This run uses the ASAP7 PDK with modified .lib files. The gates' delay, capacitance and power values were changed, so the results differ from those of the original ASAP7. The other PDK files (.lef, .gds, wire RC) are unchanged.

--- config.mk ---
export PLATFORM = asap7
export DESIGN_NAME = buf_rx_fifo
export DESIGN_NICKNAME = d
export VERILOG_FILES = /design/src/rtl/buf_rx_fifo.sv
export SDC_FILE = /design/constraint.sdc
export NUM_CORES = 1
export LEC_CHECK = 0
export BC_NLDM_LIB_FILES = /design/modified/asap7sc7p5t_AO_RVT_FF_nldm_211120.lib /design/modified/asap7sc7p5t_INVBUF_RVT_FF_nldm_220122.lib /design/modified/asap7sc7p5t_OA_RVT_FF_nldm_211120.lib /design/modified/asap7sc7p5t_SIMPLE_RVT_FF_nldm_211120.lib /design/modified/asap7sc7p5t_SEQ_RVT_FF_nldm_220123.lib
export BUFFER_PORTS_ARGS = -buffer_cell BUFx2_ASAP7_75t_R
export CAP_MARGIN = 20
export CORE_UTILIZATION = 40
export CORNER = BC
export CTS_CLUSTER_SIZE = 16
export DETAILED_ROUTE_END_ITERATION = 6
export GPL_TIMING_DRIVEN = 0
export REMOVE_ABC_BUFFERS = 1
export SYNTH_ARGS = -nofsm -noshare
export SYNTH_HDL_FRONTEND = slang
export SYNTH_SLANG_ARGS = --single-unit
--- constraint.sdc ---
# times in ps, capacitances in fF
create_clock -name clk -period 223 [get_ports clk]
set_input_delay 44.6 -clock clk [delete_from_list [all_inputs] [get_ports clk]]
set_output_delay 44.6 -clock clk [all_outputs]
set_load 3 [all_outputs]
--- src/rtl/buf_rx_fifo.sv ---
// Four-phase REQ/ACK receiver that queues each word in a small FIFO with a valid/ready output.
// Optional sequence checker enabled by defining BUF_RX_SEQ_CHECK_EN.
module buf_rx_fifo #(
    parameter int unsigned WIDTH       = 32,
    parameter int unsigned DEPTH       = 4,
    parameter int unsigned AW          = 2,
    parameter int unsigned SYNC_STAGES = 2
) (
    input  logic             clk,
    input  logic             rst_n,
    input  logic             BtoR_REQ,
    input  logic [WIDTH-1:0] DO,
    output logic             RtoB_ACK,
    output logic             out_valid,
    input  logic             out_ready,
    output logic [WIDTH-1:0] out_data,
    output logic [AW:0]      count,
    output logic             seq_err
);

    localparam logic [AW:0] Full = (AW + 1)'(DEPTH);

    typedef enum logic [1:0] {StIdle, StCapture, StAck, StRelease} state_e;

    state_e                 state_q;
    logic                   ack_q;
    logic [SYNC_STAGES-1:0] sync_q;
    logic                   req_s;
    logic                   req_all;
    logic [WIDTH-1:0]       mem_q [DEPTH];
    logic [AW-1:0]          wr_ptr_q;
    logic [AW-1:0]          rd_ptr_q;
    logic [AW:0]            count_q;
    logic                   push;
    logic                   pop;

    always_ff @(posedge clk or negedge rst_n) begin
        if (!rst_n) begin
            sync_q <= '0;
        end else begin
            sync_q <= {sync_q[SYNC_STAGES-2:0], BtoR_REQ};
        end
    end

    assign req_s   = sync_q[SYNC_STAGES-1];
    // Requiring every stage high rejects REQ pulses shorter than the synchronizer depth.
    assign req_all = &sync_q;

    always_ff @(posedge clk or negedge rst_n) begin
        if (!rst_n) begin
            state_q <= StIdle;
            ack_q   <= 1'b0;
        end else begin
            unique case (state_q)
                StIdle: begin
                    ack_q <= 1'b0;
                    if (req_all && (count_q != Full)) state_q <= StCapture;
                end
                StCapture: begin
                    state_q <= StAck;
                    ack_q   <= 1'b1;
                end
                StAck: begin
                    if (!req_s) begin
                        state_q <= StRelease;
                        ack_q   <= 1'b0;
                    end
                end
                StRelease: begin
                    state_q <= StIdle;
                    ack_q   <= 1'b0;
                end
                default: begin
                    state_q <= StIdle;
                    ack_q   <= 1'b0;
                end
            endcase
        end
    end

    assign push = (state_q == StCapture);
    assign pop  = out_valid & out_ready;

    always_ff @(posedge clk) begin
        if (push) mem_q[wr_ptr_q] <= DO;
    end

    always_ff @(posedge clk or negedge rst_n) begin
        if (!rst_n) begin
            wr_ptr_q <= '0;
            rd_ptr_q <= '0;
            count_q  <= '0;
        end else begin
            if (push) wr_ptr_q <= wr_ptr_q + 1'b1;
            if (pop)  rd_ptr_q <= rd_ptr_q + 1'b1;
            unique case ({push, pop})
                2'b10:   count_q <= count_q + 1'b1;
                2'b01:   count_q <= count_q - 1'b1;
                default: count_q <= count_q;
            endcase
        end
    end

`ifdef BUF_RX_SEQ_CHECK_EN
    logic [WIDTH-1:0] expect_q;
    logic             seq_err_q;

    always_ff @(posedge clk or negedge rst_n) begin
        if (!rst_n) begin
            expect_q  <= '0;
            seq_err_q <= 1'b0;
        end else if (push) begin
            // Resync to the received value so one gap flags once, not on every later word.
            expect_q <= DO + 1'b1;
            if (DO != expect_q) seq_err_q <= 1'b1;
        end
    end

    assign seq_err = seq_err_q;
`else
    assign seq_err = 1'b0;
`endif

    assign RtoB_ACK  = ack_q;
    assign out_valid = (count_q != '0);
    assign out_data  = mem_q[rd_ptr_q];
    assign count     = count_q;

endmodule

--- asap7_excerpts/config.mk ---
# From asap7/config.mk (excerpt)
# The design's config.mk overrides what is set with ?=.
export DONT_USE_CELLS          = *x1p*_ASAP7* *xp*_ASAP7*
export DONT_USE_CELLS          += SDF* ICG*
export IO_PLACER_H             ?= M4
export IO_PLACER_V             ?= M5
export PLACE_DENSITY ?= 0.60
export MIN_ROUTING_LAYER       ?= M2
export MIN_CLK_ROUTING_LAYER   ?= M4
export MAX_ROUTING_LAYER       ?= M7
--- asap7_excerpts/tech.lef ---
# From asap7/lef/asap7_tech_1x_201209.lef (excerpt)
LAYER M2
  TYPE ROUTING ;
  DIRECTION HORIZONTAL ;
  WIDTH 0.018 ;
  PITCH 0.045 0.036 ;
END M2
LAYER M3
  TYPE ROUTING ;
  DIRECTION VERTICAL ;
  PITCH 0.036 ;
  WIDTH 0.018 ;
END M3
LAYER M4
  TYPE ROUTING ;
  DIRECTION HORIZONTAL ;
  PITCH 0.048 ;
  WIDTH 0.024 ;
END M4
LAYER M5
  TYPE ROUTING ;
  DIRECTION VERTICAL ;
  PITCH 0.048 ;
  WIDTH 0.024 ;
END M5
LAYER M6
  TYPE ROUTING ;
  DIRECTION HORIZONTAL ;
  PITCH 0.064 ;
  WIDTH 0.032 ;
END M6
LAYER M7
  TYPE ROUTING ;
  DIRECTION VERTICAL ;
  PITCH 0.064 ;
  WIDTH 0.032 ;
  TYPE ROUTING ;
  DIRECTION VERTICAL ;
END M7
# From asap7/lef/asap7sc7p5t_28_R_1x_220121a.lef (excerpt)
SITE asap7sc7p5t
  CLASS CORE ;
  SIZE 0.054 BY 0.270 ;
END asap7sc7p5t
--- asap7_excerpts/setRC.tcl ---
# From asap7/setRC.tcl (excerpt)
# Resistance in kohm and capacitance in fF, per um of wire. Final timing uses extracted values instead.
set_layer_rc -layer M2 -resistance 4.62311E-02 -capacitance 1.84542E-01
set_layer_rc -layer M3 -resistance 3.63251E-02 -capacitance 1.53955E-01
set_layer_rc -layer M4 -resistance 2.03083E-02 -capacitance 1.89434E-01
set_layer_rc -layer M5 -resistance 1.93005E-02 -capacitance 1.71593E-01
set_layer_rc -layer M6 -resistance 1.18619E-02 -capacitance 1.76146E-01
set_layer_rc -layer M7 -resistance 1.25311E-02 -capacitance 1.47030E-01
set_wire_rc -signal -resistance 3.23151E-02 -capacitance 1.73323E-01
set_wire_rc -clock -resistance 5.13971E-02 -capacitance 1.44549E-01
--- asap7_excerpts/modified/cells.lib ---
/* modified .lib: these are not the original PDK's values */
/* Excerpt of the modified library that the flow read. Cells: for some kinds of gate, the type with
   the most total area after synthesis (run 1). Some cells of the worst setup path after synthesis
   (run 1) are included. Some of that path's arcs have their delay table, with only the index points
   near the path's slews and loads. Of an arc's conditions, only those that set its delay on the
   path are kept. The other tables are samples, cut to their first index points. All files have the
   units and conditions of the first. Everything else is left out. */
/* /design/modified/asap7sc7p5t_AO_RVT_FF_nldm_211120.lib (modified) */
library (asap7sc7p5t_AO_RVT_FF_nldm_211120) {
  delay_model : table_lookup;
  capacitive_load_unit (1,ff);
  leakage_power_unit : "1pW";
  time_unit : "1ps";
  voltage_unit : "1V";
  nom_voltage : 0.77;
  lu_table_template (delay_template_7x7_x1) {
    variable_1 : input_net_transition;
    variable_2 : total_output_net_capacitance;
  }
  power_lut_template (power_template_7x7_x1) {
    variable_1 : input_transition_time;
    variable_2 : total_output_net_capacitance;
  }
  cell (AO21x1_ASAP7_75t_R) {
    area : 0.08748;
    leakage_power () {
      value : 123.843;
    }
    pin (Y) {
      direction : output;
      function : "(A1 * A2) + (B)";
      max_capacitance : 46.08;
      timing () {
        related_pin : "B";
        timing_sense : positive_unate;
        timing_type : combinational;
        when : "(!A1 * A2)";
        cell_fall (delay_template_7x7_x1) {
          index_1 ("5, 10, 20");
          index_2 ("2.88, 5.76, 11.52");
          values ( \
            "28.0881, 37.3584, 55.3133", \
            "29.5692, 38.8537, 56.8179", \
            "32.4276, 41.7165, 59.6658" \
          );
        }
      }
      internal_power () {
        related_pin : "B";
        when : "(!A1 * !A2)";
        rise_power (power_template_7x7_x1) {
          index_1 ("5, 10");
          index_2 ("0.72, 1.44, 2.88");
          values ( \
            "0.129546, 0.13564, 0.140925", \
            "0.123325, 0.12834, 0.133811" \
          );
        }
      }
    }
    pin (A1) {
      direction : input;
      capacitance : 0.669609;
    }
    pin (A2) {
      direction : input;
      capacitance : 0.684907;
    }
    pin (B) {
      direction : input;
      capacitance : 0.68522;
    }
  }
}
/* /design/modified/asap7sc7p5t_INVBUF_RVT_FF_nldm_220122.lib (modified) */
library (asap7sc7p5t_INVBUF_RVT_FF_nldm_211120) {
  lu_table_template (delay_template_7x7_x1) {
    variable_1 : input_net_transition;
    variable_2 : total_output_net_capacitance;
  }
  cell (BUFx2_ASAP7_75t_R) {
    area : 0.0729;
    leakage_power () {
      value : 100.895;
    }
    pin (Y) {
      direction : output;
      function : "A";
      max_capacitance : 92.16;
      timing () {
        related_pin : "A";
        timing_sense : positive_unate;
        timing_type : combinational;
        cell_fall (delay_template_7x7_x1) {
          index_1 ("5, 10, 20, 40, 80");
          index_2 ("2.88, 5.76, 11.52, 23.04");
          values ( \
            "13.2647, 16.5078, 22.4085, 33.8484", \
            "14.6583, 17.8766, 23.7755, 35.2281", \
            "17.3225, 20.5431, 26.4061, 37.8524", \
            "21.4738, 24.8042, 30.7442, 42.2051", \
            "27.2577, 30.6798, 36.7843, 48.2148" \
          );
        }
      }
    }
    pin (A) {
      direction : input;
      capacitance : 0.427011;
    }
  }
  cell (INVx1_ASAP7_75t_R) {
    area : 0.04374;
    leakage_power () {
      value : 43.3795;
    }
    pin (Y) {
      direction : output;
      function : "!A";
      max_capacitance : 46.08;
      timing () {
        related_pin : "A";
        timing_sense : negative_unate;
        timing_type : combinational;
        cell_rise (delay_template_7x7_x1) {
          index_1 ("5, 10, 20");
          index_2 ("0.72, 1.44, 2.88");
          values ( \
            "6.12619, 8.45559, 13.0169", \
            "7.86955, 10.4392, 14.98", \
            "10.3367, 13.75, 19.1284" \
          );
        }
      }
    }
    pin (A) {
      direction : input;
      capacitance : 0.717902;
    }
  }
}
/* /design/modified/asap7sc7p5t_OA_RVT_FF_nldm_211120.lib (modified) */
library (asap7sc7p5t_OA_RVT_FF_nldm_211120) {
  lu_table_template (delay_template_7x7_x1) {
    variable_1 : input_net_transition;
    variable_2 : total_output_net_capacitance;
  }
  cell (OA211x2_ASAP7_75t_R) {
    area : 0.11664;
    leakage_power () {
      value : 235.122;
    }
    pin (Y) {
      direction : output;
      function : "(A1 * B * C) + (A2 * B * C)";
      max_capacitance : 92.16;
      timing () {
        related_pin : "A1";
        timing_sense : positive_unate;
        timing_type : combinational;
        cell_fall (delay_template_7x7_x1) {
          index_1 ("10, 20");
          index_2 ("1.44, 2.88, 5.76");
          values ( \
            "20.5762, 23.0381, 27.0349", \
            "22.4728, 24.9199, 28.9059" \
          );
        }
      }
    }
    pin (A1) {
      direction : input;
      capacitance : 0.492461;
    }
    pin (A2) {
      direction : input;
      capacitance : 0.519081;
    }
    pin (B) {
      direction : input;
      capacitance : 0.397685;
    }
    pin (C) {
      direction : input;
      capacitance : 0.407008;
    }
  }
}
/* /design/modified/asap7sc7p5t_SIMPLE_RVT_FF_nldm_211120.lib (modified) */
library (asap7sc7p5t_SIMPLE_RVT_FF_nldm_250407) {
  lu_table_template (delay_template_7x7) {
    variable_1 : input_net_transition;
    variable_2 : total_output_net_capacitance;
  }
  power_lut_template (power_template_7x7) {
    variable_1 : input_transition_time;
    variable_2 : total_output_net_capacitance;
  }
  cell (AND4x1_ASAP7_75t_R) {
    area : 0.10206;
    cell_leakage_power : 90.0565;
    leakage_power () {
      value : 90.0565;
    }
    pin (Y) {
      direction : output;
      function : "(A * B * C * D)";
      max_capacitance : 46.08;
      timing () {
        related_pin : "A";
        timing_sense : positive_unate;
        timing_type : combinational;
        cell_rise (delay_template_7x7) {
          index_1 ("5, 10, 20");
          index_2 ("0.72, 1.44");
          values ( \
            "17.5116, 20.166", \
            "18.5765, 21.2298", \
            "20.9605, 23.6017" \
          );
        }
      }
    }
    pin (A) {
      direction : input;
      capacitance : 0.723349;
    }
    pin (B) {
      direction : input;
      capacitance : 0.675245;
    }
    pin (C) {
      direction : input;
      capacitance : 0.673322;
    }
    pin (D) {
      direction : input;
      capacitance : 0.693062;
    }
  }
  cell (NAND2x1_ASAP7_75t_R) {
    area : 0.08748;
    cell_leakage_power : 88.3576;
    leakage_power () {
      value : 88.3576;
    }
    pin (Y) {
      direction : output;
      function : "(!A) + (!B)";
      max_capacitance : 46.08;
      timing () {
        related_pin : "A";
        timing_sense : negative_unate;
        timing_type : combinational;
        cell_rise (delay_template_7x7) {
          index_1 ("5, 10, 20");
          index_2 ("0.72, 1.44, 2.88");
          values ( \
            "9.53858, 12.0014, 16.7886", \
            "11.5546, 14.0321, 18.852", \
            "15.122, 18.0698, 23.0797" \
          );
        }
      }
    }
    pin (A) {
      direction : input;
      capacitance : 1.06819;
    }
    pin (B) {
      direction : input;
      capacitance : 1.06974;
    }
  }
  cell (NOR2x1_ASAP7_75t_R) {
    area : 0.08748;
    cell_leakage_power : 58.7173;
    leakage_power () {
      value : 58.7173;
    }
    pin (Y) {
      direction : output;
      function : "(!A * !B)";
      max_capacitance : 46.08;
      timing () {
        related_pin : "A";
        timing_sense : negative_unate;
        timing_type : combinational;
        cell_rise (delay_template_7x7) {
          index_1 ("5, 10");
          index_2 ("0.72, 1.44");
          values ( \
            "5.69748, 7.28375", \
            "6.72087, 8.35777" \
          );
        }
      }
      internal_power () {
        related_pin : "B";
        rise_power (power_template_7x7) {
          index_1 ("5, 10");
          index_2 ("0.72, 1.44");
          values ( \
            "0.75761, 0.775119", \
            "0.738144, 0.752664" \
          );
        }
      }
    }
    pin (A) {
      direction : input;
      capacitance : 1.02407;
    }
    pin (B) {
      direction : input;
      capacitance : 1.03794;
    }
  }
  cell (OR2x2_ASAP7_75t_R) {
    area : 0.08748;
    cell_leakage_power : 185.83;
    leakage_power () {
      value : 185.83;
    }
    pin (Y) {
      direction : output;
      function : "(A) + (B)";
      max_capacitance : 92.16;
      timing () {
        related_pin : "A";
        timing_sense : positive_unate;
        timing_type : combinational;
        cell_rise (delay_template_7x7) {
          index_1 ("5, 10, 20");
          index_2 ("1.44, 2.88");
          values ( \
            "22.5682, 26.2896", \
            "25.0342, 28.7459", \
            "29.6817, 33.3933" \
          );
        }
      }
    }
    pin (A) {
      direction : input;
      capacitance : 0.465036;
    }
    pin (B) {
      direction : input;
      capacitance : 0.463354;
    }
  }
  cell (TIEHIx1_ASAP7_75t_R) {
    area : 0.04374;
    cell_leakage_power : 1.95455;
    leakage_power () {
      value : 1.95455;
    }
    pin (H) {
      direction : output;
      function : "1";
    }
  }
  cell (XNOR2x2_ASAP7_75t_R) {
    area : 0.16038;
    cell_leakage_power : 333.428;
    leakage_power () {
      value : 333.428;
    }
    pin (Y) {
      direction : output;
      function : "(A * B) + (!A * !B)";
      max_capacitance : 92.16;
      timing () {
        related_pin : "A";
        timing_sense : non_unate;
        timing_type : combinational;
        cell_rise (delay_template_7x7) {
          index_1 ("5, 10, 20");
          index_2 ("1.44, 2.88, 5.76");
          values ( \
            "32.3471, 35.8842, 42.2347", \
            "34.1495, 37.6951, 44.0391", \
            "37.3041, 40.8452, 47.2056" \
          );
        }
      }
    }
    pin (A) {
      direction : input;
      capacitance : 1.00648;
    }
    pin (B) {
      direction : input;
      capacitance : 0.943336;
    }
  }
}
/* /design/modified/asap7sc7p5t_SEQ_RVT_FF_nldm_220123.lib (modified) */
library (asap7sc7p5t_SEQ_RVT_FF_nldm_220123) {
  lu_table_template (delay_template_7x7) {
    variable_1 : input_net_transition;
    variable_2 : total_output_net_capacitance;
  }
  power_lut_template (passive_power_template_7x1) {
    variable_1 : input_transition_time;
  }
  cell (DFFASRHQNx1_ASAP7_75t_R) {
    area : 0.37908;
    pin (QN) {
      direction : output;
      function : "IQN";
      max_capacitance : 46.08;
      timing () {
        related_pin : "CLK";
        timing_sense : non_unate;
        timing_type : rising_edge;
        cell_fall (delay_template_7x7) {
          index_1 ("5, 10");
          index_2 ("0.72, 1.44, 2.88");
          values ( \
            "36.5224, 40.4407, 46.7566", \
            "38.0546, 41.9779, 48.2945" \
          );
        }
      }
    }
    pin (CLK) {
      direction : input;
      capacitance : 0.457868;
    }
    pin (D) {
      direction : input;
      capacitance : 0.56732;
    }
    pin (RESETN) {
      direction : input;
      capacitance : 0.730647;
    }
    pin (SETN) {
      direction : input;
      capacitance : 1.05966;
    }
    ff (IQN,IQNN) {
      clear : "!SETN";
      clocked_on : "CLK";
      next_state : "!D";
      preset : "!RESETN";
    }
  }
  cell (DFFHQNx1_ASAP7_75t_R) {
    area : 0.2916;
    leakage_power () {
      value : 244.131;
    }
    pin (QN) {
      direction : output;
      function : "IQN";
      max_capacitance : 46.08;
    }
    pin (CLK) {
      direction : input;
      capacitance : 0.475029;
      internal_power () {
        when : "(!D * !QN)";
        fall_power (passive_power_template_7x1) {
          index_1 ("5, 10, 20");
          values ( \
            "0.927021, 0.919538, 0.912879" \
          );
        }
      }
    }
    pin (D) {
      direction : input;
      capacitance : 0.565429;
    }
    ff (IQN,IQNN) {
      clocked_on : "CLK";
      next_state : "!D";
    }
  }
}
# results with the modified .lib
== Word-level counts from Yosys, hierarchy flattened ==
Memories as Yosys holds them, arrays and structs flattened.
Cells that the tools add are included.
Storage, ports and cells
  flip-flop bits (word level): 12
  memory bits (writable): 128
  word-level logic and storage cells: 35
  memories: 1
Cells by class
  add/subtract/negate cells: 4
  eq/ne operators: 8
  muxes and demuxes: 8
  bitwise operators: 1
  reductions and logical operators: 7
Memories
  mem_q: words 4, bits a word 32, read ports 1, clocked after memory_dff 0, wr ports 1, line 30  | logic [WIDTH-1:0] mem_q [DEPTH];
Operators with widths (count)
  2-bit one-hot mux with 4 select lines: 1
  2-bit == test (second input constant): 3
  3-bit one-hot mux with 2 select lines: 1
  2-bit by 1-bit adder with 2-bit output (second input constant): 2
  2-bit by 1-bit == test with 1-bit output (second input constant): 2
  2-bit 2-to-1 mux: 2
  2-bit != test (second input constant): 2
  2-bit AND reduction: 2
  3-bit by 1-bit adder with 3-bit output (second input constant): 1
  1-bit 2-to-1 mux: 3
  3-bit != test (second input constant): 1
  1-bit one-hot mux with 3 select lines: 1
  3-bit nonzero test: 1
  3-bit by 1-bit subtractor with 3-bit output (second input constant): 1
  2-bit zero test: 1
  2-bit nonzero test: 1
  2-bit OR reduction: 1
  1-bit bitwise AND: 1
  1-bit logical AND: 1

== Longest topological paths before layout ==
Gate-level depths: netlist (run 1).
  depth in word-level cells: 4
  depth in mapped cells: 6
  gate-level depth less buffers: 4

== Worst setup path after synthesis (run 1) ==
No wires, ideal clock.
  path kind: reg2out
  start point: reg rd_ptr_q[0]
  end point: out out_data[12]
  arrival: 142.8 ps
  required time: 178.4 ps
  slack: 35.6 ps
  cell stages (with the launch flop): 6
  buffers on the path: 3
  cell sequence: DFFASRHQNx1 BUFx2 BUFx2 BUFx2 OA211x2 AO21x1
Between the ends
  cells in the longest elaborated chain, start to end: 1
Ends and longest elaborated chain
  start: declaration: line 32  | logic [AW-1:0] rd_ptr_q;
  start signal: assignment: line 95  | if (pop) rd_ptr_q <= rd_ptr_q + 1'b1;
  memory 4 x 32 bit
  end: declaration: line 16  | output logic [WIDTH-1:0] out_data,
No other way between the ends.

== Worst setup path in the final report (run 1) ==
  start point: reg rd_ptr_q[0]
  end point: out out_data[5]
The elaborated chain is that of the path after synthesis.

== The excerpt's cells in the synthesized netlist (run 1) ==
Cells by type
  DFFHQNx1: count 128, total area 37.325 um^2
  AO21x1: count 160, total area 13.997 um^2
  NOR2x1: count 128, total area 11.197 um^2
  DFFASRHQNx1: count 12, total area 4.549 um^2
  OA211x2: count 34, total area 3.966 um^2
  NAND2x1: count 34, total area 2.974 um^2
  OR2x2: count 30, total area 2.624 um^2
  BUFx2: count 28, total area 2.041 um^2
  INVx1: count 42, total area 1.837 um^2
  XNOR2x2: count 4, total area 0.642 um^2
  AND4x1: count 4, total area 0.408 um^2
  TIEHIx1: count 1, total area 0.044 um^2
  other types (19): count 84, total area 9.900 um^2
  total: count 689, total area 91.504 um^2

== Slew, load and delay along the worst setup path after synthesis (run 1) ==
No wires, ideal clock.
Start of the path
  path kind: reg2out
  launch clock arrival: 0.0 ps
Arcs
  DFFASRHQNx1: arc CLK->QN, edges rise->fall, input transition 0.0 ps, load capacitance 0.43 fF, cell delay 33.4 ps, arrival at the output 33.4 ps
  BUFx2: arc A->Y, edges fall->fall, input transition 12.5 ps, load capacitance 4.64 fF, cell delay 17.3 ps, arrival at the output 50.7 ps
  BUFx2: arc A->Y, edges fall->fall, input transition 12.5 ps, load capacitance 9.74 fF, cell delay 22.6 ps, arrival at the output 73.3 ps
  BUFx2: arc A->Y, edges fall->fall, input transition 22.9 ps, load capacitance 4.92 fF, cell delay 20.2 ps, arrival at the output 93.5 ps
  OA211x2: arc A1->Y, edges fall->fall, input transition 13.3 ps, load capacitance 0.69 fF, cell delay 19.9 ps, arrival at the output 113.4 ps
  AO21x1: arc B->Y, edges fall->fall, input transition 8.2 ps, load capacitance 3.00 fF, cell delay 29.4 ps, arrival at the output 142.8 ps
At the end point
  arrival: 142.8 ps
  required time: 178.4 ps
  slack: 35.6 ps

# results with the modified .lib
==> impl_metrics.yaml, run 1 <==
cts:
  cts_buffers: 17
  insertion_delay_ps: 47
  cts_sinks: 140
  cts.clk_slew.worst_paths_ps: 12
  cts-htree-levels: 4
  clock-root-buffer: "BUFx4"
  cts_tree: "done"
  cts_buffer_depth: 2
power:
  p_sw_mw: 2.06
  clock_power_share: 0.163
  seqPwrFrac: 0.345
  peakVddDrop_uv: 14300
  p_leak_nw: 101
  power_mw: 7.69
  combPwrFrac: 0.493
  swShare: 0.268
  powerDensity_nw_per_um2: 70600
  intPower_mw: 5.63
sta:
  setup_viol: 38
  grt_setup_unrepaired: "true"
  hold_viol: 0
  worstMarginPinSlew_ps: 128
  max_freq_mhz: 3960
  fin_setup_tns_ps: -765
  setup_slack_ps: -29.6
  maxSlewHeadroom: 0.601
  skew_ps: 3.80
  finalCritPeriodShare: 1.13
  fin_crit_ps: 253
  final_max_slew_viol_count: 0
synth:
  synth_cell_types: 31
  seq_area_frac_synth: 0.458
  synth_area_um2: 91.5
  ys_warn_count: 1
  synth_cells: 689
  syn_area_per_cell_um2: 0.133
  ys_seq_elements: 140
cells_and_area:
  final_cell_count_no_fill: 905
  area_growth_pct: 19.0
  final-seq-area_um2: 41.9
  layout-drive-gt1-share: 0.297
  postLayoutCellArea_um2: 109
  final_cell_mix: "160 x AO21x1, 128 x NOR2x1, 128 x DFFHQNx1"
  fillCellCount: 1142
  n_antenna_cell: 0
  multiInputGateArea_um2: 42.8
  fin_nets: 818
  layout_commonest_cell: "AO21x1"
placement:
  dpl_cell_area_um2: 98.1
  post-place-cells: 837
  post-dp-hpwl_mm: 1.12
  port_buffers: 72
  place_congestion: 0.509
global_routing:
  grt_use_total: 0.0815
  grt_max_degree: 37
  grt.overflow.total: 0
  grt_pass1_vias: 6156
  grt_pass1_wl_mm: 3.07
critical_path:
  path_common_cell: "BUFx16f"
  max_stage_delay_ps: 37
  crit_type: "reg2out"
  required_ps: 178
  rr_startpoint: "wr_ptr_q[1]$_DFFE_PN0P_"
  end_kind: "output pin"
  start_kind: "flop"
  rrSetupSlack_ps: -5
  ff2ff_path_depth: 4
  r2r-end: "mem_q[2][20]$_DFFE_PP_"
  crit_fanout: 6
  cp_data_arrival_time_ps: 208
  path_cells: "BUFx3, BUFx16f, BUFx16f, BUFx16f, OR2x2, OAI21x1, AO21x1, BUFx3"
  crit_slowest_cell: "DFFASRHQNx1"
detailed_routing:
  antenna_left: 0
  viasPerCell: 6.90
  drt_first_pass_iters: 4
  routed_wirelength_mm: 2.00
  drc_errors: 0
  drt_iter0_drc: 111
  via_count: 6249
  routedWlPerCell_um: 2.21
worst_hold_path:
  hold_class: "in2async"
floorplan:
  core_area_um2: 224
  die_h_um: 17.1
  die_w_um: 17.1
  start_util: 0.409
  dieArea_um2: 293
  ioPinCount: 74
  row_count: 55
status:
  violations: "setup timing"
  outcome: "complete, but fails checks"
run:
  drv_cap: 0
-- sequential cells by signal (all words and copies together) (netlist names) --
register,cells
mem_q,128
count,3
rd_ptr_q,2
state_q,2
sync_q,2
wr_ptr_q,2
RtoB_ACK,1
-- metrics by stage --
step / utilization / hold WS [ps] / worst slack [ps]
floorplan: - / 27.7 / -322
global placement: 0.425 / 36.3 / -487
detailed placement: 0.439 / 36.1 / -206
CTS: 0.484 / 2.68 / -27.6
global route: 0.487 / 1.01 / -36.4
finish: 0.487 / 2.68 / -29.6
-- power groups by stage --
stage	sequential [mW]	clock, mW	combinational, mW
finish	2.65	1.25	3.79
global route	2.67	1.29	3.92
CTS	2.66	1.26	3.74
detailed placement	2.74	0	3.06
global placement	2.76	0	2.59
floorplan	2.74	0	2.23
-- worst max-delay path: cells and delay by family (launching register included) --
family,cells,cell delay [ps]
buffers and inverters,5,66
AND/OR/NAND/NOR,1,26
AO/OA/AOI/OAI,2,26
flip-flops,1,37
-- cells in the mapped netlist, drive strengths merged --
cell type	number	area (um^2)
DFFHQN	128	37.3
TIEHI	1	0.0437
OA211	34	3.97
NOR2	128	11.2
AOI21	2	0.233
OA21	3	0.306
XNOR2	7	1.17
OR2	30	2.62
DFFASRHQN	12	4.55
OR4	5	0.510
OAI21	30	3.50
NAND3	1	0.292
AND4	4	0.408
AO21	161	14.1
XOR2	1	0.160
AND2	3	0.262
OR5	1	0.117
TIELO	1	0.0437
INV	45	2.04
AND3	3	0.262
BUF	54	5.28
NAND2	35	3.12
-- what timing repair did --
item,CTS,global route
setup buffers,15,5
gates cloned,13,2
hold endpoints to repair,13,0
pin swaps,15,7
endpoints found under the setup margin,50,59
resized for setup,64,2
hold buffers,2,0
-- worst max-delay path by stage --
stage               cells past startpoint                    start  slack (ps)          end
floorplan                               3  rd_ptr_q[0]$_DFFE_PN0P_        -322  out_data[0]
global placement                        4  rd_ptr_q[0]$_DFFE_PN0P_        -487  out_data[0]
detailed placement                      4  rd_ptr_q[1]$_DFFE_PN0P_        -206  out_data[7]
CTS                                     8  rd_ptr_q[0]$_DFFE_PN0P_         -28  out_data[3]
global route                            8  rd_ptr_q[0]$_DFFE_PN0P_         -36  out_data[3]
finish                                  8  rd_ptr_q[0]$_DFFE_PN0P_         -30  out_data[5]
-- area by class of cell --
type / instances / area share
tie: 13 / 0.00522
inverter: 45 / 0.0208
timing repair buffer: 112 / 0.122
clock buffer: 20 / 0.0358
tap: 110 / 0.0295
sequential: 140 / 0.385
timing repair inverter: 1 / 0.000670
multi-input combinational: 452 / 0.393
clock inverter: 12 / 0.00884
-- cells by family (layout without fill, tap and decap cells) --
group                     count (synthesis)  after routing  share of synthesized area
AOI/OAI and AO/OA                       230            230                      0.242
xor gates and xnor gates                  8              8                     0.0145
buffers and inverters                    99            190                     0.0800
DFF                                     140            140                      0.458
other                                     2             13                   0.000956
and+or+nand+nor                         210            214                      0.205
-- per-layer routing --
layer | vias up | global-route usage | routed length [um]
M5 | 0 | 0.0319 | 90
M7 | - | 0 | 0
M4 | 71 | 0.0237 | 139
M2 | 3403 | 0.171 | 759
M3 | 330 | 0.171 | 1010
M6 | 0 | 0 | 0
M1 | 2445 | - | -
(Power assumes the default switching activity.)
==> run 2: changes to the inputs <==
--- a/config.mk
+++ b/config.mk
@@ -6,12 +6,12 @@
 export NUM_CORES = 1
 export LEC_CHECK = 0
 export BC_NLDM_LIB_FILES = /design/modified/asap7sc7p5t_AO_RVT_FF_nldm_211120.lib /design/modified/asap7sc7p5t_INVBUF_RVT_FF_nldm_220122.lib /design/modified/asap7sc7p5t_OA_RVT_FF_nldm_211120.lib /design/modified/asap7sc7p5t_SIMPLE_RVT_FF_nldm_211120.lib /design/modified/asap7sc7p5t_SEQ_RVT_FF_nldm_220123.lib
-export BUFFER_PORTS_ARGS = -buffer_cell BUFx2_ASAP7_75t_R
 export CAP_MARGIN = 20
 export CORE_UTILIZATION = 40
 export CORNER = BC
 export CTS_CLUSTER_SIZE = 16
 export DETAILED_ROUTE_END_ITERATION = 6
+export DONT_BUFFER_PORTS = 1
 export GPL_TIMING_DRIVEN = 0
 export REMOVE_ABC_BUFFERS = 1
 export SYNTH_ARGS = -nofsm -noshare
==> constraint.sdc (replaced) <==
# times in ps, capacitances in fF
create_clock -name clk -period 290 [get_ports clk]
set_input_delay 58 -clock clk [delete_from_list [all_inputs] [get_ports clk]]
set_output_delay 58 -clock clk [all_outputs]
set_load 3 [all_outputs]
# results with the modified .lib
==> impl_metrics.yaml, run 2 (synthesis results as in run 1) <==
cells_and_area:
  fillCellCount: 1044
  final_util: 0.444
  largest_reg_flops: 128
  final-seq-area_um2: 41.9
  area_growth_pct: 8.46
  layout_commonest_cell: "AO21x1"
  n_antenna_cell: 0
  postLayoutCellArea_um2: 99.2
  multiInputGateArea_um2: 42.3
  layout-drive-gt1-share: 0.198
  top_register: "mem_q"
  fin_nets: 716
  final_cell_mix: "157 x AO21x1, 128 x NOR2x1, 128 x DFFHQNx1"
sta:
  grt_setup_unrepaired: "false"
  skew_ps: 4.95
  max_freq_mhz: 3580
  fin_setup_tns_ps: 0
  final_max_slew_viol_count: 0
  maxSlewHeadroom: 0.565
  hold_ws_ps: 6.45
  worstMarginPinSlew_ps: 139
  setup_viol: 0
  finalCritPeriodShare: 0.965
  hold_viol: 0
  fin_crit_ps: 280
placement:
  post-dp-hpwl_mm: 1.08
  port_buffers: 0
  place_congestion: 0.517
  dpl_cell_area_um2: 92.9
cts:
  insertion_delay_ps: 48
  cts.clk_slew.worst_paths_ps: 11
  cts_buffer_depth: 2
  clock-root-buffer: "BUFx4"
  cts_buffers: 17
  cts_tree: "done"
  cts-htree-levels: 4
  cts_sinks: 140
floorplan:
  start_util: 0.409
  die_w_um: 17.1
  row_count: 55
  dieArea_um2: 293
  ioPinCount: 74
  die_h_um: 17.1
  core_area_um2: 224
power:
  powerDensity_nw_per_um2: 53400
  peakVddDrop_uv: 12000
  power_mw: 5.30
  p_leak_nw: 92.3
global_routing:
  grt.overflow.total: 0
  grt_pass1_vias: 5383
  grt_pass1_wl_mm: 2.67
  grt_use_total: 0.0706
  grt_max_degree: 37
status:
  outcome: "finished clean"
detailed_routing:
  top_layer: "M5"
  m4_length_um: 121
  m2_length_um: 679
  viasPerCell: 6.96
  drc_errors: 0
  routed_wirelength_mm: 1.69
  via_count: 5591
  antenna_left: 0
  routed-wl-m3_um: 815
  drt_iter0_drc: 126
  routedWlPerCell_um: 2.10
  drt_first_pass_iters: 4
worst_hold_path:
  hold_class: "in2async"
critical_path:
  cp_data_arrival_time_ps: 222
  crit_type: "reg2out"
  rrSetupSlack_ps: 60
  crit_fanout: 22
  end_kind: "output pin"
  required_ps: 232
  start_kind: "flop"
run:
  drv_cap: 0
-- run 2: what timing repair did --
action / CTS / global route
setup buffers: 4 / 0
endpoints found under the hold margin: 13 / 0
hold buffers: 2 / 0
setup endpoints to repair: 32 / 16
gates resized for setup: 2 / 4
-- run 2: worst paths after layout --
check                                        start                      end  cells past startpoint
setup / recovery           rd_ptr_q[0]$_DFFE_PN0P_              out_data[2]                      6
hold / removal                               rst_n      sync_q[1]$_DFF_PN0_                      1
setup reg to reg           wr_ptr_q[0]$_DFFE_PN0P_   mem_q[3][20]$_DFFE_PP_                      5
hold reg to reg                sync_q[0]$_DFF_PN0_      sync_q[1]$_DFF_PN0_                      1
max in group asynchronous                    rst_n  rd_ptr_q[0]$_DFFE_PN0P_                      1
min in group clk                          BtoR_REQ      sync_q[0]$_DFF_PN0_                      1
-- run 2: per-layer routing --
metal,track usage,vias up
M1,-,2229
M2,0.152,3063
M3,0.142,239
M4,0.0266,60
M5,0.0252,0
M6,0,0
M7,0,-
-- run 2: power breakdown --
group	leakage, nW	switching [mW]	internal [mW]	total [mW]
Clock	6.31	0.289	0.854	1.14
Sequential	35.0	0.281	1.75	2.03
Combinational	50.9	0.867	1.26	2.12
Total	92.3	1.44	3.86	5.30
-- run 2: layout make-up --
type,count,area share
inverters,45,0.0212
repair buffers,15,0.0347
tie cells,13,0.00573
well taps,110,0.0323
clock inverters,9,0.00764
multi-input cells,448,0.426
clock buffers,23,0.0501
flip-flops and latches,140,0.422
-- run 2: worst max-delay path, stage by stage (launching register included) --
cell and delay [ps]:
DFFASRHQNx1 47, BUFx3 22, BUFx16f 17, BUFx16f 16, OR2x2 29, OAI21x1 5, AO21x1 30
-- run 2: through the flow --
step	worst slack [ps]	std cells
floorplan	-268	646
global placement	-426	756
detailed placement	-158	765
CTS	5.22	803
global route	0.535	803
finish	10.3	803
==> run 3: changes to the inputs <==
--- a/config.mk
+++ b/config.mk
@@ -7,7 +7,7 @@
 export LEC_CHECK = 0
 export BC_NLDM_LIB_FILES = /design/modified/asap7sc7p5t_AO_RVT_FF_nldm_211120.lib /design/modified/asap7sc7p5t_INVBUF_RVT_FF_nldm_220122.lib /design/modified/asap7sc7p5t_OA_RVT_FF_nldm_211120.lib /design/modified/asap7sc7p5t_SIMPLE_RVT_FF_nldm_211120.lib /design/modified/asap7sc7p5t_SEQ_RVT_FF_nldm_220123.lib
 export CAP_MARGIN = 20
-export CORE_UTILIZATION = 40
+export CORE_UTILIZATION = 45
 export CORNER = BC
 export CTS_CLUSTER_SIZE = 16
 export DETAILED_ROUTE_END_ITERATION = 6
# results with the modified .lib
==> impl_metrics.yaml, run 3 (synthesis results as in run 1) <==
status:
  outcome: "finished clean"
placement:
  post-dp-hpwl_mm: 1.05
  place_ws_ps: -146
  post-place-cells: 759
  port_buffers: 0
  place_congestion: 0.527
sta:
  grt_setup_unrepaired: "false"
  setup_viol: 0
  final_max_slew_viol_count: 0
  setup_slack_ps: 7.12
  hold_ws_ps: 8.94
  skew_ps: 3.11
  worstMarginPinSlew_ps: 117
  finalCritPeriodShare: 0.975
  hold_viol: 0
  fin_crit_ps: 283
  maxSlewHeadroom: 0.633
  max_freq_mhz: 3540
worst_hold_path:
  hold_class: "in2async"
cells_and_area:
  largest_reg_flops: 128
  top_register: "mem_q"
  layout_commonest_cell: "AO21x1"
  n_antenna_cell: 0
  final_util: 0.497
  layout-drive-gt1-share: 0.191
  final_cell_mix: "160 x AO21x1, 128 x NOR2x1, 128 x DFFHQNx1"
  fin_nets: 715
  area_growth_pct: 8.29
  final_cell_count_no_fill: 795
  fillCellCount: 992
detailed_routing:
  routed_wirelength_mm: 1.65
  antenna_left: 0
  routedWlPerCell_um: 2.08
  drt_iter0_drc: 90
  via_count: 5497
  drt_first_pass_iters: 4
  drc_errors: 0
  viasPerCell: 6.91
cts:
  clock-root-buffer: "BUFx4"
  cts_buffers: 17
  insertion_delay_ps: 46
  cts_buffer_depth: 2
  cts.clk_slew.worst_paths_ps: 10
  cts_sinks: 140
  cts-htree-levels: 4
  cts_tree: "done"
floorplan:
  ioPinCount: 74
  dieArea_um2: 264
  die_w_um: 16.3
  start_util: 0.459
  row_count: 52
  die_h_um: 16.3
  core_area_um2: 199
global_routing:
  grt_pass1_wl_mm: 2.63
  grt_pass1_vias: 5443
  grtUsagem3: 0.155
  grt.overflow.total: 0
  top_usage_layer: "M2"
  grt_use_total: 0.0786
  grt_max_degree: 39
  globalRoutem2Util: 0.170
  grtUsagem4: 0.0302
critical_path:
  r2r-end: "mem_q[3][15]$_DFFE_PP_"
  startpoint: "rd_ptr_q[0]$_DFFE_PN0P_"
  end_kind: "output pin"
  crit_fanout: 24
  required_ps: 232
  ff2ff_path_depth: 4
  rr_startpoint: "wr_ptr_q[0]$_DFFE_PN0P_"
  cp_data_arrival_time_ps: 225
  crit_type: "reg2out"
  rrSetupSlack_ps: 60
  start_kind: "flop"
power:
  peakVddDrop_uv: 9800
  powerDensity_nw_per_um2: 53700
  p_leak_nw: 92.3
run:
  drv_cap: 0
-- run 3: cell count changes in the layout (fill, tap and decap cells not counted) --
cell,before,now
AO21x1,157,160
INVx2,4,3
INVx3,4,3
BUFx3,4,2
BUFx6f,1,5
AO21x2,4,1
INVx5,2,1
INVx6,1,0
-- run 3: cell type report --
type	instances	area [um^2]	area share
Tie cell	13	0.569	0.00574
Tap cell	104	3.03	0.0306
Multi-Input combinational cell	448	42.3	0.427
Clock inverter	5	0.394	0.00397
Sequential cell	140	41.9	0.423
Clock buffer	26	5.47	0.0552
Timing Repair Buffer	14	3.35	0.0338
Inverter	45	2.11	0.0213
-- run 3: power by group --
group / leakage (nW) / switching [mW] / internal [mW]
clock network: 6.47 / 0.268 / 0.910
logic: 50.8 / 0.864 / 1.24
registers: 35.0 / 0.285 / 1.75
-- run 3: per-layer routing --
| metal | up-vias | wire length, um | part of all wire |
|---|---|---|---|
| M7 | - | 0 | 0 |
| M6 | 0 | 0 | 0 |
| M5 | 0 | 75 | 0.045 |
| M4 | 60 | 132 | 0.080 |
| M3 | 216 | 785 | 0.48 |
| M2 | 2995 | 656 | 0.40 |
| M1 | 2226 | - | - |
-- run 3: per-stage QoR --
stage	TNS [ps]	instance area (um^2)	power [mW]
finish	0	99.1	5.32
floorplan	-8310	86.7	3.93
CTS	0	99.1	5.35
global placement	-17681	89.7	3.98
detailed placement	-4562	92.7	4.17
global route	0	99.1	5.46
-- run 3: worst max path at each step --
stage                   endpoint  slack [ps]  cells past startpoint
floorplan            out_data[0]        -268                      3
global placement     out_data[1]        -428                      3
detailed placement  out_data[15]        -146                      3
CTS                 out_data[15]           7                      6
global route        out_data[26]         0.8                      6
finish               out_data[7]           7                      6
-- run 3: what timing repair did --
item / 4_1_cts / 5_1_grt
hold endpoints to repair: 13 / 0
setup endpoints to repair: 32 / 20
setup buffers: 3 / 0
resized for setup: 3 / 1
hold buffers: 2 / 0
-- run 3: critical path: stages (launching register included) --
cell and delay [ps]:
DFFASRHQNx1 48, BUFx16f 18, BUFx16f 15, BUFx16f 16, OR2x2 32, OAI21x1 6
AO21x1 30
